`src/rtl/button_conditioner.sv`:
```
// Pushbutton front end: synchronises and debounces two raw buttons, merges
// near-simultaneous presses into one gesture code, and holds it until release.
module button_conditioner #(
   parameter int DEBOUNCE_CYCLES = 4,
   parameter int CHORD_CYCLES    = 8
) (
   input  logic       clk,
   input  logic       reset,
   input  logic [1:0] btn,
   output logic [1:0] ain,
   output logic       code_stb
);

   localparam int DW = $clog2(DEBOUNCE_CYCLES + 1);
   localparam int CW = (CHORD_CYCLES > 1) ? $clog2(CHORD_CYCLES) : 1;
   localparam logic [DW-1:0] DEB_LAST   = DW'(DEBOUNCE_CYCLES - 1);
   localparam logic [CW-1:0] CHORD_LAST = CW'(CHORD_CYCLES - 1);

   typedef enum logic [1:0] {
      S_IDLE  = 2'd0,
      S_CHORD = 2'd1,
      S_HOLD  = 2'd2
   } state_t;

   logic [1:0]    sync1;
   logic [1:0]    sync2;
   logic [1:0]    deb;
   logic [DW-1:0] deb_cnt [2];

   state_t        state;
   logic [1:0]    acc;
   logic [1:0]    accn;
   logic [CW-1:0] cnt;

   // Two-flop synchroniser; cleared on reset so a held button re-qualifies.
   // NOTE: every sequential block uses non-blocking assignments so that
   // sync2 samples the pre-edge value of sync1, not the one just written.
   always_ff @(posedge clk) begin
      if (reset) begin
         sync1 <= '0;
         sync2 <= '0;
      end else begin
         sync1 <= btn;
         sync2 <= sync1;
      end
   end

   // Per-bit debounce: deb flips only after DEBOUNCE_CYCLES consecutive
   // disagreeing samples; any agreeing sample restarts the count.
   always_ff @(posedge clk) begin
      if (reset) begin
         deb <= '0;
         for (int i = 0; i < 2; i++) deb_cnt[i] <= '0;
      end else begin
         for (int i = 0; i < 2; i++) begin
            if (sync2[i] == deb[i]) begin
               deb_cnt[i] <= '0;
            end else if (deb_cnt[i] == DEB_LAST) begin
               deb[i]     <= sync2[i];
               deb_cnt[i] <= '0;
            end else begin
               deb_cnt[i] <= deb_cnt[i] + DW'(1);
            end
         end
      end
   end

   // NOTE: the combinational merge has no branches, so nothing can be
   // left unassigned and no latch can appear.
   always_comb accn = acc | deb;

   // Gesture FSM. Exit priority out of CHORD: full chord, early release,
   // then window expiry -- all three take the same action, so one test.
   always_ff @(posedge clk) begin
      if (reset) begin
         state    <= S_IDLE;
         acc      <= '0;
         cnt      <= '0;
         ain      <= '0;
         code_stb <= 1'b0;
      end else begin
         code_stb <= 1'b0;
         case (state)
            S_IDLE: begin
               ain <= '0;
               if (deb != 2'b00) begin
                  state <= S_CHORD;
                  acc   <= deb;
                  cnt   <= '0;
               end
            end
            S_CHORD: begin
               if (accn == 2'b11 || deb == 2'b00 || cnt == CHORD_LAST) begin
                  state    <= S_HOLD;
                  ain      <= accn;
                  code_stb <= 1'b1;
               end else begin
                  acc <= accn;
                  cnt <= cnt + CW'(1);
               end
            end
            S_HOLD: begin
               // Late presses are ignored; only full release ends the gesture.
               if (deb == 2'b00) begin
                  state <= S_IDLE;
                  ain   <= '0;
               end
            end
            default: begin
               state <= S_IDLE;
               ain   <= '0;
            end
         endcase
      end
   end

endmodule

```
`config.mk`:
```
export PLATFORM = ihp-sg13g2
export DESIGN_NAME = button_conditioner
export DESIGN_NICKNAME = d
export VERILOG_FILES = /design/src/rtl/button_conditioner.sv
export SDC_FILE = /design/constraint.sdc
export NUM_CORES = 1
export LEC_CHECK = 0
export ABC_AREA = 0
export ABC_CLOCK_PERIOD_IN_PS = 800
export BUFFER_PORTS_ARGS = -buffer_cell sg13g2_buf_2
export CAP_MARGIN = 10
export CELL_PAD_IN_SITES_DETAIL_PLACEMENT = 0
export CELL_PAD_IN_SITES_GLOBAL_PLACEMENT = 1
export CORE_UTILIZATION = 42
export CTS_CLUSTER_SIZE = 5
export DETAILED_ROUTE_END_ITERATION = 8
export MAX_ROUTING_LAYER = Metal4
export PLACE_DENSITY_LB_ADDON = 0.05
export RECOVER_POWER = 100
export SLEW_MARGIN = 20
export SYNTH_ARGS = -nofsm -noshare
export SYNTH_HDL_FRONTEND = slang
export SYNTH_SLANG_ARGS = --single-unit
```
`constraint.sdc`:
```
create_clock -name clk -period 0.8 [get_ports clk]
set_input_delay 0.08 -clock clk [delete_from_list [all_inputs] [get_ports clk]]
set_output_delay 0.08 -clock clk [all_outputs]
set_load 0.01 [all_outputs]
```
== Yosys cells after proc, flatten, opt, wreduce, memory -nomap -nowiden ==
Memory sizes are Yosys's and may differ from the RTL's.
Index checks and enable logic that the tools add are counted.

* Logic and storage cells: 90
* Bits in registers: 16
* Input bits: 4
* Memory bits (writable): 6
* Bits in latches: 0
* Memories: 1
* Memory bits (read-only): 0
* Output and inout bits: 3

* Equality and inequality tests: 12
* Multiplexer cells: 43
* Shift operators: 0
* $lt $le $gt $ge: 0
* Div/mod/pow operators: 0
* $mul: 0
* Add/subtract/negate cells: 3
* Bitwise logic cells: 10
* Reduce and logical (&&, ||, !) cells: 12

{| class="wikitable"
|+ Memories
! memory !! depth !! bits a word !! rd ports !! clocked after Yosys merged registers in !! wr ports !! RTL line !! RTL
|-
| deb_cnt || 2 || 3 || 2 || 0 || 2 || 28 || <nowiki>logic [DW-1:0] deb_cnt [2];</nowiki>
|}

{| class="wikitable"
|+ Operator list
! kind !! number
|-
| 1-bit two-way mux || 25
|-
| 3-bit two-way mux || 8
|-
| 2-bit two-way mux || 6
|-
| 3-bit by 1-bit adder with 3-bit output, second input constant || 3
|-
| 2-bit != test, second input constant || 4
|-
| 2-bit case mux with 2 select lines || 2
|-
| 3-bit by 2-bit == test with 1-bit output, second input constant || 2
|-
| 1-bit bitwise OR || 6
|-
| 2-bit case mux with 3 select lines || 1
|-
| 3-bit case mux with 2 select lines || 1
|-
| 2-bit AND reduction || 3
|-
| 3-bit AND reduction || 2
|-
| 2-bit == test, second input constant || 2
|-
| 2-bit logical NOT || 2
|-
| 2-bit nonzero test || 2
|-
| 3-bit == test, second input constant || 1
|-
| 1-bit inverter || 3
|-
| 1-bit == test || 2
|-
| 2-bit by 1-bit == test with 1-bit output, second input constant || 1
|-
| 1-bit logical OR || 2
|-
| 2-bit bitwise OR || 1
|-
| 2-bit OR reduction || 1
|}

== Longest topological paths before layout ==
Gate-level depths: netlist (run 1).

* Word-level depth: 7
* Gate-level depth with buffers: 4
* Gate-level depth less buffers: 4

== Worst setup path before layout (run 1) ==
No wires, ideal clock.

* Path type: reg2reg
* Start: register deb[1]
* End: register acc[0]
* Setup time: 0.138 ns
* Data required time: 0.662 ns
* Arrival time: 0.657 ns
* Clock period less this slack: 0.795 ns
* Cell stages (with the launch flop): 5
* Path buffers: 0
* Setup slack: 0.005 ns
* Cell sequence: dfrbpq_1 -> nor2b_1 -> mux2_2 -> nand2_2 -> a221oi_1

* Cells in the longest elaborated chain, start to end: 6
* Elaborated cells between the ends (all ways): 9
* Those cells by class: eq/ne (3); bitwise (1); reduce/logical (5)

{| class="wikitable"
|+ Ends and longest elaborated chain
! element !! RTL line !! RTL
|-
| start, declared || 27 || <nowiki>logic [1:0] deb;</nowiki>
|-
| start signal, assigned by index || 59 || <nowiki>deb[i] <= sync2[i];</nowiki>
|-
| 2-bit bitwise OR || 70 || <nowiki>always_comb accn = acc | deb;</nowiki>
|-
| 2-bit == test || 93 || <nowiki>if (accn == 2'b11 || deb == 2'b00 || cnt == CHORD_LAST) begin</nowiki>
|-
| 1-bit logical OR (2 in series) || 93 ||
|-
| 2-bit != test (no source line) || n/a ||
|-
| 3-bit AND reduction (no source line) * || n/a ||
|-
| end signal, assigned || 98 || <nowiki>acc <= accn;</nowiki>
|-
| end, declared || 31 || <nowiki>logic [1:0] acc;</nowiki>
|}

Every way passes the cells marked *; elsewhere a longest branch is shown, timed or not.
A chain may end at the register's enable or synchronous reset.

== Worst setup path in the final report (run 1) ==
* Start: register deb[1]
* End: register cnt[1]

* Cells in the longest elaborated chain, start to end: 6
* Elaborated cells between the ends (all ways): 9
* Those cells by class: eq/ne (3); bitwise (1); reduce/logical (5)

{| class="wikitable"
|+ Ends and longest elaborated chain
! element !! RTL line !! RTL
|-
| 2-bit bitwise OR || 70 ||
|-
| 2-bit == test || 93 ||
|-
| 1-bit logical OR (2 in series) || 93 ||
|-
| 2-bit != test (no source line) || n/a ||
|-
| 3-bit AND reduction (no source line) * || n/a ||
|-
| end signal, assigned || 99 || <nowiki>cnt <= cnt + CW'(1);</nowiki>
|-
| end, declared || 33 || <nowiki>logic [CW-1:0] cnt;</nowiki>
|}

Marks and branches as above.

==> results of run 1 <==
## layout make-up
class / count / area [um^2] / area share
Clock buffer: 5 / 45.4 / 0.0200
Clock inverter: 2 / 10.9 / 0.00479
Inverter: 4 / 23.6 / 0.0104
Multi-Input combinational cell: 72 / 720 / 0.317
Sequential cell: 22 / 1090 / 0.477
Tie cell: 22 / 160 / 0.0702
Timing Repair Buffer: 30 / 229 / 0.101
## placed cells by master, fill, tap and decap left out, types with 3 or more instances in the layout
| cell type | netlist | final |
|---|---|---|
| buf_2 | 1 | 11 |
| xnor2_1 | 4 | 4 |
| inv_1 | 3 | 5 |
| tiehi | 1 | 22 |
| nor2_1 | 9 | 7 |
| nor2_2 | 3 | 5 |
| nor2b_1 | 6 | 5 |
| buf_1 | 1 | 24 |
| nand2_1 | 10 | 10 |
| dfrbpq_1 | 22 | 18 |
| o21ai_1 | 10 | 10 |
| a22oi_1 | 3 | 3 |
| dfrbpq_2 | 0 | 4 |
| nor3_1 | 9 | 9 |
## sequential cells by signal (all words and copies together), names as in the netlist
name and flops:
acc 2, code_stb 1, deb_cnt 6, ain 2, sync2 2, cnt 3
deb 2, sync1 2, state 2
## where the power goes
part / switching, mW / internal [mW] / total [mW]
Sequential: 0.00358 / 1.49 / 1.49
Clock: 0.236 / 0.133 / 0.369
Combinational: 0.0296 / 0.0165 / 0.0462
## final timing paths
check | start | endpoint | slack (ns) | depth (start not counted)
hold reg to reg | sync1[0]$_SDFF_PP0_ | sync2[0]$_SDFF_PP0_ | 0.27 | 1
setup / recovery | deb[1]$_SDFFE_PP0P_ | cnt[1]$_SDFFE_PP0P_ | -0.07 | 5
setup reg to reg | deb[1]$_SDFFE_PP0P_ | cnt[1]$_SDFFE_PP0P_ | -0.07 | 5
hold / removal | btn[1] | sync1[1]$_SDFF_PP0_ | 0.03 | 2
## cells in the mapped netlist, types with 2 or more instances
cell and instances:
nor2b_1 6, nor2_1 9, dfrbpq_1 22, nor3_1 9, o21ai_1 10, nor2_2 3
xnor2_1 4, or2_1 2, inv_1 3, a21o_1 2, a221oi_1 2, nand2_1 10
a21oi_1 4, a22oi_1 3, nand2b_1 2
## per-layer routing
layer	up-vias	GRT usage	part of all wire
Metal1	452	-	-
Metal2	334	0.120	0.60
Metal3	12	0.0559	0.37
Metal4	0	0	0.031
Metal5	-	-	0
## kinds of logic after synthesis
family | Yosys count | share of synthesized area
xor gates and xnor gates | 4 | 0.0318
and+or+nand+nor | 46 | 0.223
DFF | 22 | 0.591
AOI/OAI and AO/OA | 21 | 0.117
muxes | 1 | 0.0109
buffers and inverters | 6 | 0.0219
other | 1 | 0.00398
## repair_timing
| item | 4_1_cts | 5_1_grt |
|---|---|---|
| pin swaps | 3 | 6 |
| setup endpoints to repair | 10 | 10 |
| gates resized for setup | 4 | 6 |
| gates cloned | 0 | 0 |
| setup buffers | 4 | 3 |
==> results.toml, run 1 <==
[synth]
syn_area_per_cell_um2 = 18.1
yosys.area.top_type = "dfrbpq_1"
synth.distinct_cells = 25
ys_seq_elements = 22
synth_cells = 101
synth_area_leaders = "dfrbpq_1, o21ai_1, nor3_1"
synth_top_area_frac = 0.591
synthFlopType = "dfrbpq_1"
seq_area_frac_synth = 0.591
syn_area_mm2 = 0.00182
synth_warnings = 1

[pwr]
ir_drop_uv = 8550
p_leak_nw = 124
total_power_mw = 1.91
power.density_mw_per_mm2 = 838

[clock_network]
clk_pin_slew_ns = 0.07
clock_tree.root_cell = "buf_2"
h-tree-depth = 2
numClockSinks = 22
cts_buffers = 5
clk_latency_ns = 0.20
hold_buffers = 0
cts_buffer_depth = 2
cts_tree = "done"

[final_layout]
fin_area_mm2 = 0.00227
instances_no_fill = 157
diodes = 0
final_core_util = 0.542
layout.nets = 161
syn2layout_area_growth_pct = 24.7
layout-drive-gt1-share = 0.172
nFillCells = 261

[timing]
relSlewSlack = 0.935
fin_crit_ns = 0.871
tns_ns = -0.238
hold_slack_ns = 0.0346
drv_fanout = 0
hold_violations = 0
worst_slew_pin_slew_ns = 0.164
rsz0062_at_grt = "yes"
timing.final.ws_setup_ns = -0.0714
clock_skew_ns = 0.00413
setup_viol = 5
fmax_mhz = 1150
period_share = 1.09
report.final.slew_viol_count = 0

[worst_setup_path]
critPathLaunchType = "flop"
arrival_ns = 0.94
crit_buf_inv = 1
crit_family = "compound AO/OA/AOI/OAI gates"
crit_slowest_cell = "dfrbpq_2"
endpoint_kind = "flop"
path_class = "reg -> reg"
critPathMostFrequentCell = "a21o_1"
slowest_delay_ns = 0.21
cp.required_ns = 0.87
path_max_fanout = 5
worstPathCellList = "buf_1 > or2_1 > a21o_1 > a21o_1 > o21ai_1"

[place]
globalplace.congestion = 0.549
port_buffers = 6
pre_cts_ws_ns = -0.0343
dp_cells = 144
placed_area_mm2 = 0.00215
hpwl_um = 2120

[status]
violations = "setup timing"
outcome = "complete, but fails checks"

[die]
die_area_mm2 = 0.0102
start_util = 0.435
io_pins = 7
taps = 0
die_h_um = 101
die_w_um = 101
fp-row-count = 17
core_area_mm2 = 0.00419

[routing]
remaining_drc_errors = 0
wl_metal3_um = 1030
vias_per_cell = 5.08
first_iter_violations = 13
drtPass1Iterations = 4
wl_metal4_um = 87
wl_um = 2790
ant_nets = 0
dr_total_vias = 798
wl_per_cell_um = 17.8
drt-metal2-wl_um = 1670

[min_path]
min_path_type = "in -> reg"

[global_routing]
grt_max_degree = 9
antenna_found_initial = 0
grt_pass1_vias = 778
grt_remaining_overflow = 0
grt_use_total = 0.0584
grt_pass1_wl_um = 4550

[flow_run]
drv_cap = 0
(Power assumes the default switching activity.)
==> run 2: changes to the inputs <==
--- a/config.mk
+++ b/config.mk
@@ -17,6 +17,7 @@
 export MAX_ROUTING_LAYER = Metal4
 export PLACE_DENSITY_LB_ADDON = 0.05
 export RECOVER_POWER = 100
+export REMOVE_ABC_BUFFERS = 1
 export SLEW_MARGIN = 20
 export SYNTH_ARGS = -nofsm -noshare
 export SYNTH_HDL_FRONTEND = slang
==> run 2 against run 1 <==
  * The flow still finishes with violations (setup timing)
  * Count of clock-buffer cells in the layout unchanged
  * Critical path type unchanged
  * Largest cell class unchanged
  * Highest routed layer unchanged
  * Largest power group unchanged
  * Wire length down 8.4%
  * Clock power down 1%
  * Flip-flop and latch count unchanged
  * Sequential power about the same
  * Hold slack worse by 0.0083 ns
  * Non-clock buffer count down 1
  * Via count unchanged
  * Combinational power up 4.5%
==> results.toml, run 2 (synthesis gave the netlist of run 1 again) <==
[clock_network]
cts_buffers = 5
numClockSinks = 22
h-tree-depth = 2
clk_latency_ns = 0.21
clk_pin_slew_ns = 0.06
cts_tree = "done"
clock_tree.root_cell = "buf_2"
cts_buffer_depth = 2

[routing]
wl_metal4_um = 42
dr_total_vias = 798
wl_um = 2560
ant_nets = 0
first_iter_violations = 67
highest_layer = "Metal4"
remaining_drc_errors = 0
wl_metal3_um = 1080
wl_per_cell_um = 16.4
drt-metal2-wl_um = 1440
vias_per_cell = 5.12
drtPass1Iterations = 4

[place]
hpwl_um = 1890
pre_cts_ws_ns = -0.0562
port_buffers = 6
placed_area_mm2 = 0.00215
globalplace.congestion = 0.559

[worst_setup_path]
cp.required_ns = 0.88
arrival_ns = 0.89
path_class = "reg -> reg"
endpoint_kind = "flop"
path_max_fanout = 4
startpoint = "deb[1]$_SDFFE_PP0P_"
critPathLaunchType = "flop"
r2r-start = "deb[1]$_SDFFE_PP0P_"

[die]
die_w_um = 101
fp-row-count = 17
die_area_mm2 = 0.0102
die_h_um = 101
core_area_mm2 = 0.00419
io_pins = 7
start_util = 0.435
taps = 0

[pwr]
ir_drop_uv = 6250
power.density_mw_per_mm2 = 828
p_leak_nw = 125

[timing]
worst_slew_pin_slew_ns = 0.180
rsz0062_at_grt = "yes"
timing.final.ws_setup_ns = -0.0124
drv_fanout = 0
relSlewSlack = 0.928
fmax_mhz = 1230
setup_viol = 2
hold_violations = 0
fin_crit_ns = 0.812
period_share = 1.02
report.final.slew_viol_count = 0
clock_skew_ns = 0.00401

[final_layout]
final_common_cell = "buf_1"
nFillCells = 247
largest_reg_flops = 6
top_regs = "deb_cnt: 6 flops, cnt: 3 flops"
layout.nets = 160
fin_area_mm2 = 0.00230
mostFrequentLayoutCells = "buf_1, tiehi, dfrbpq_1"
diodes = 0
layout-drive-gt1-share = 0.179
syn2layout_area_growth_pct = 26.2
regMostFlops = "deb_cnt"

[min_path]
min_path_type = "in -> reg"
worstHoldStart = "btn[1]"

[global_routing]
grt_remaining_overflow = 0
antenna_found_initial = 0
grt_use_total = 0.0529
grt_max_degree = 9
grt_pass1_vias = 775
grt_pass1_wl_um = 4170

[flow_run]
drv_cap = 0

[status]
outcome = "complete, but fails checks"
violations = "setup timing"
-- run 2: changes by cell type in the layout (fill, tap and decap cells not counted) --
| cell | before | now |
|---|---|---|
| a21oi_2 | 2 | 1 |
| nor4_1 | 1 | 0 |
| a21oi_1 | 2 | 3 |
| buf_1 | 24 | 23 |
| nor2_1 | 7 | 9 |
| nor3_1 | 9 | 5 |
| nor3_2 | 0 | 4 |
| buf_2 | 11 | 10 |
| nor4_2 | 0 | 1 |
| dlygate4sd3_1 | 0 | 1 |
| nor2_2 | 5 | 3 |
-- run 2: what timing repair did --
action,4_1_cts,5_1_grt
pin swaps,1,5
endpoints found under the setup margin,8,13
endpoints found under the hold margin,0,1
setup buffers,2,3
hold buffers,0,1
resized for setup,4,11
-- run 2: worst max-delay path, stage by stage (launching register included) --
cell,delay (ns)
dfrbpq_2,0.21
nor2b_2,0.08
mux2_2,0.15
a21o_1,0.14
o21ai_1,0.10
-- run 2: worst paths after layout --
| kind | to | depth (start not counted) | slack [ns] |
|---|---|---|---|
| min | sync1[1]$_SDFF_PP0_ | 2 | 0.03 |
| max | cnt[1]$_SDFFE_PP0P_ | 4 | -0.01 |
| max reg2reg | cnt[1]$_SDFFE_PP0P_ | 4 | -0.01 |
| min reg2reg | sync2[0]$_SDFF_PP0_ | 1 | 0.27 |
-- run 2: power by group --
| group | switching (mW) | internal (mW) |
|---|---|---|
| Clock | 0.233 | 0.132 |
| Combinational | 0.0296 | 0.0187 |
| Sequential | 0.00391 | 1.49 |
| Total | 0.266 | 1.64 |
-- run 2: final cells by class --
class / instances / area [um^2] / area share
Clock buffer: 5 / 45.4 / 0.0197
Multi-Input combinational cell: 72 / 748 / 0.325
Clock inverter: 2 / 10.9 / 0.00473
Sequential cell: 22 / 1090 / 0.472
Inverter: 4 / 23.6 / 0.0103
Tie cell: 22 / 160 / 0.0694
Timing Repair Buffer: 29 / 229 / 0.0994
-- run 2: layer usage --
metal,GRT usage,vias up
Metal1,-,451
Metal2,0.0961,336
Metal3,0.0601,11
Metal4,0,0
Metal5,-,-
-- run 2: per-stage QoR --
stage / cells / hold WS, ns / TNS (ns) / total power [mW] / util
2_1_floorplan: 120 / 0.133 / 0 / 1.54 / -
3_3_place_gp: 143 / 0.234 / -0.0255 / 1.57 / 0.513
3_5_place_dp: 143 / 0.239 / -0.120 / 1.57 / 0.513
4_1_cts: 152 / 0.0178 / -0.0110 / 1.92 / 0.532
5_1_grt: 156 / -0.00184 / -0.387 / 1.97 / 0.548
6_report: 156 / 0.0263 / -0.0177 / 1.91 / 0.548
==> run 3: changes to the inputs <==
--- a/config.mk
+++ b/config.mk
@@ -6,19 +6,18 @@
 export NUM_CORES = 1
 export LEC_CHECK = 0
 export ABC_AREA = 0
-export ABC_CLOCK_PERIOD_IN_PS = 800
+export ABC_CLOCK_PERIOD_IN_PS = 900
 export BUFFER_PORTS_ARGS = -buffer_cell sg13g2_buf_2
 export CAP_MARGIN = 10
 export CELL_PAD_IN_SITES_DETAIL_PLACEMENT = 0
 export CELL_PAD_IN_SITES_GLOBAL_PLACEMENT = 1
-export CORE_UTILIZATION = 42
+export CORE_UTILIZATION = 47
 export CTS_CLUSTER_SIZE = 5
 export DETAILED_ROUTE_END_ITERATION = 8
 export MAX_ROUTING_LAYER = Metal4
 export PLACE_DENSITY_LB_ADDON = 0.05
 export RECOVER_POWER = 100
 export REMOVE_ABC_BUFFERS = 1
-export SLEW_MARGIN = 20
 export SYNTH_ARGS = -nofsm -noshare
 export SYNTH_HDL_FRONTEND = slang
 export SYNTH_SLANG_ARGS = --single-unit
==> constraint.sdc (replaced) <==
create_clock -name clk -period 0.9 [get_ports clk]
set_input_delay 0.09 -clock clk [delete_from_list [all_inputs] [get_ports clk]]
set_output_delay 0.09 -clock clk [all_outputs]
set_load 0.01 [all_outputs]
==> run 3 against run 2 <==
  * The flow now finishes without violations
  * Register-to-register slack better by 0.04 ns
  * Cell count is 6.4% lower
  * Via count stayed put
  * Cell area is 5.5% lower
  * Clock power is 13% lower
  * Flip-flop and latch count stayed put
  * Critical endpoint is now acc[1]$_SDFFE_PP0P_
  * Largest cell class unchanged
  * Largest power group unchanged
==> results.toml, run 3 (synthesis gave the netlist of run 1 again) <==
[status]
outcome = "completed"

[place]
dp_cells = 133
pre_cts_ws_ns = 0.0260
port_buffers = 6
hpwl_um = 1930
globalplace.congestion = 0.563

[final_layout]
layout.nets = 150
diodes = 0
mostFrequentLayoutCells = "tiehi, dfrbpq_1, buf_1"
layout-drive-gt1-share = 0.123
nFillCells = 211
syn2layout_area_growth_pct = 19.2
top_regs = "deb_cnt: 6 flops, cnt: 3 flops"
instances_no_fill = 146
regMostFlops = "deb_cnt"
largest_reg_flops = 6
final_common_cell = "tiehi"
multi_input_area_um2 = 706
ff_latch_area_mm2 = 0.00108

[worst_setup_path]
arrival_ns = 0.92
rr_worst_depth = 4
cp.required_ns = 0.96
critPathLaunchType = "flop"
endpoint_kind = "flop"
path_max_fanout = 7
path_class = "reg -> reg"

[routing]
ant_nets = 0
vias_per_cell = 5.47
remaining_drc_errors = 0
drtPass1Iterations = 4
wl_per_cell_um = 18.0
wl_um = 2620
first_iter_violations = 47
dr_total_vias = 798

[global_routing]
grt_max_degree = 9
grt_pass1_vias = 769
grt_remaining_overflow = 0
grt_use_total = 0.0607
antenna_found_initial = 0
grt_pass1_wl_um = 4360

[min_path]
min_path_type = "in -> reg"
hold_depth = 2

[clock_network]
cts_buffers = 5
cts_tree = "done"
cts_buffer_depth = 2
numClockSinks = 22
clk_pin_slew_ns = 0.07
h-tree-depth = 2
clk_latency_ns = 0.19
hold_buffers = 0
clock_tree.root_cell = "buf_2"

[pwr]
ir_drop_uv = 5430
power.density_mw_per_mm2 = 773
p_leak_nw = 104
total_power_mw = 1.68

[timing]
hold_violations = 0
report.final.slew_viol_count = 0
fmax_mhz = 1150
fin_crit_ns = 0.868
timing.final.ws_setup_ns = 0.0316
worst_slew_pin_slew_ns = 0.212
setup_viol = 0
clock_skew_ns = 0.00438
period_share = 0.965
relSlewSlack = 0.916
drv_fanout = 0
rsz0062_at_grt = "yes"

[flow_run]
drv_cap = 0

[die]
start_util = 0.487
die_h_um = 97.3
die_area_mm2 = 0.00946
die_w_um = 97.3
core_area_mm2 = 0.00374
fp-row-count = 16
io_pins = 7
taps = 0
-- run 3: report_power, final --
group          internal (mW)  switching (mW)
clock network          0.118           0.199
logic                 0.0141          0.0248
registers               1.32         0.00305
total                   1.45           0.227
-- run 3: timing repair --
action,in CTS,in global routing
setup endpoints to repair,4,8
setup buffers,0,6
pin swaps,0,2
gates resized for setup,1,3
-- run 3: routing by layer --
metal / vias to the layer above / GRT usage / wire length [um]
Metal3: 35 / 0.0582 / 988
Metal2: 330 / 0.125 / 1430
Metal4: 0 / 0 / 200
Metal1: 433 / - / -
Metal5: - / - / 0
-- run 3: per-stage QoR --
step	util	area (um^2)	setup TNS, ns	hold slack [ns]
after global placement	0.554	2070	0	0.246
final	0.580	2170	0	0.0395
after global routing	0.580	2170	-0.0637	0.0175
after floorplan	-	1960	0	0.143
after CTS	0.569	2130	0	0.0283
after detailed placement	0.554	2070	0	0.244
-- run 3: layout make-up --
type / count / share of cell area
Clock buffer: 5 / 0.0209
Clock inverter: 2 / 0.00501
Inverter: 4 / 0.0109
Multi-Input combinational cell: 72 / 0.325
Sequential cell: 22 / 0.497
Tie cell: 22 / 0.0735
Timing Repair Buffer: 19 / 0.0684
-- run 3: worst paths after layout --
kind	from	to	slack, ns
max reg2reg	deb[1]$_SDFFE_PP0P_	acc[1]$_SDFFE_PP0P_	0.03
min	btn[1]	sync1[1]$_SDFF_PP0_	0.04
max	deb[1]$_SDFFE_PP0P_	acc[1]$_SDFFE_PP0P_	0.03
min reg2reg	sync1[0]$_SDFF_PP0_	sync2[0]$_SDFF_PP0_	0.27
-- run 3: worst max-delay path, cell delays in order, from the launching register on --
cell	delay, ns
dfrbpq_2	0.23
nor2b_2	0.12
mux2_2	0.15
nand2_2	0.07
a221oi_1	0.15
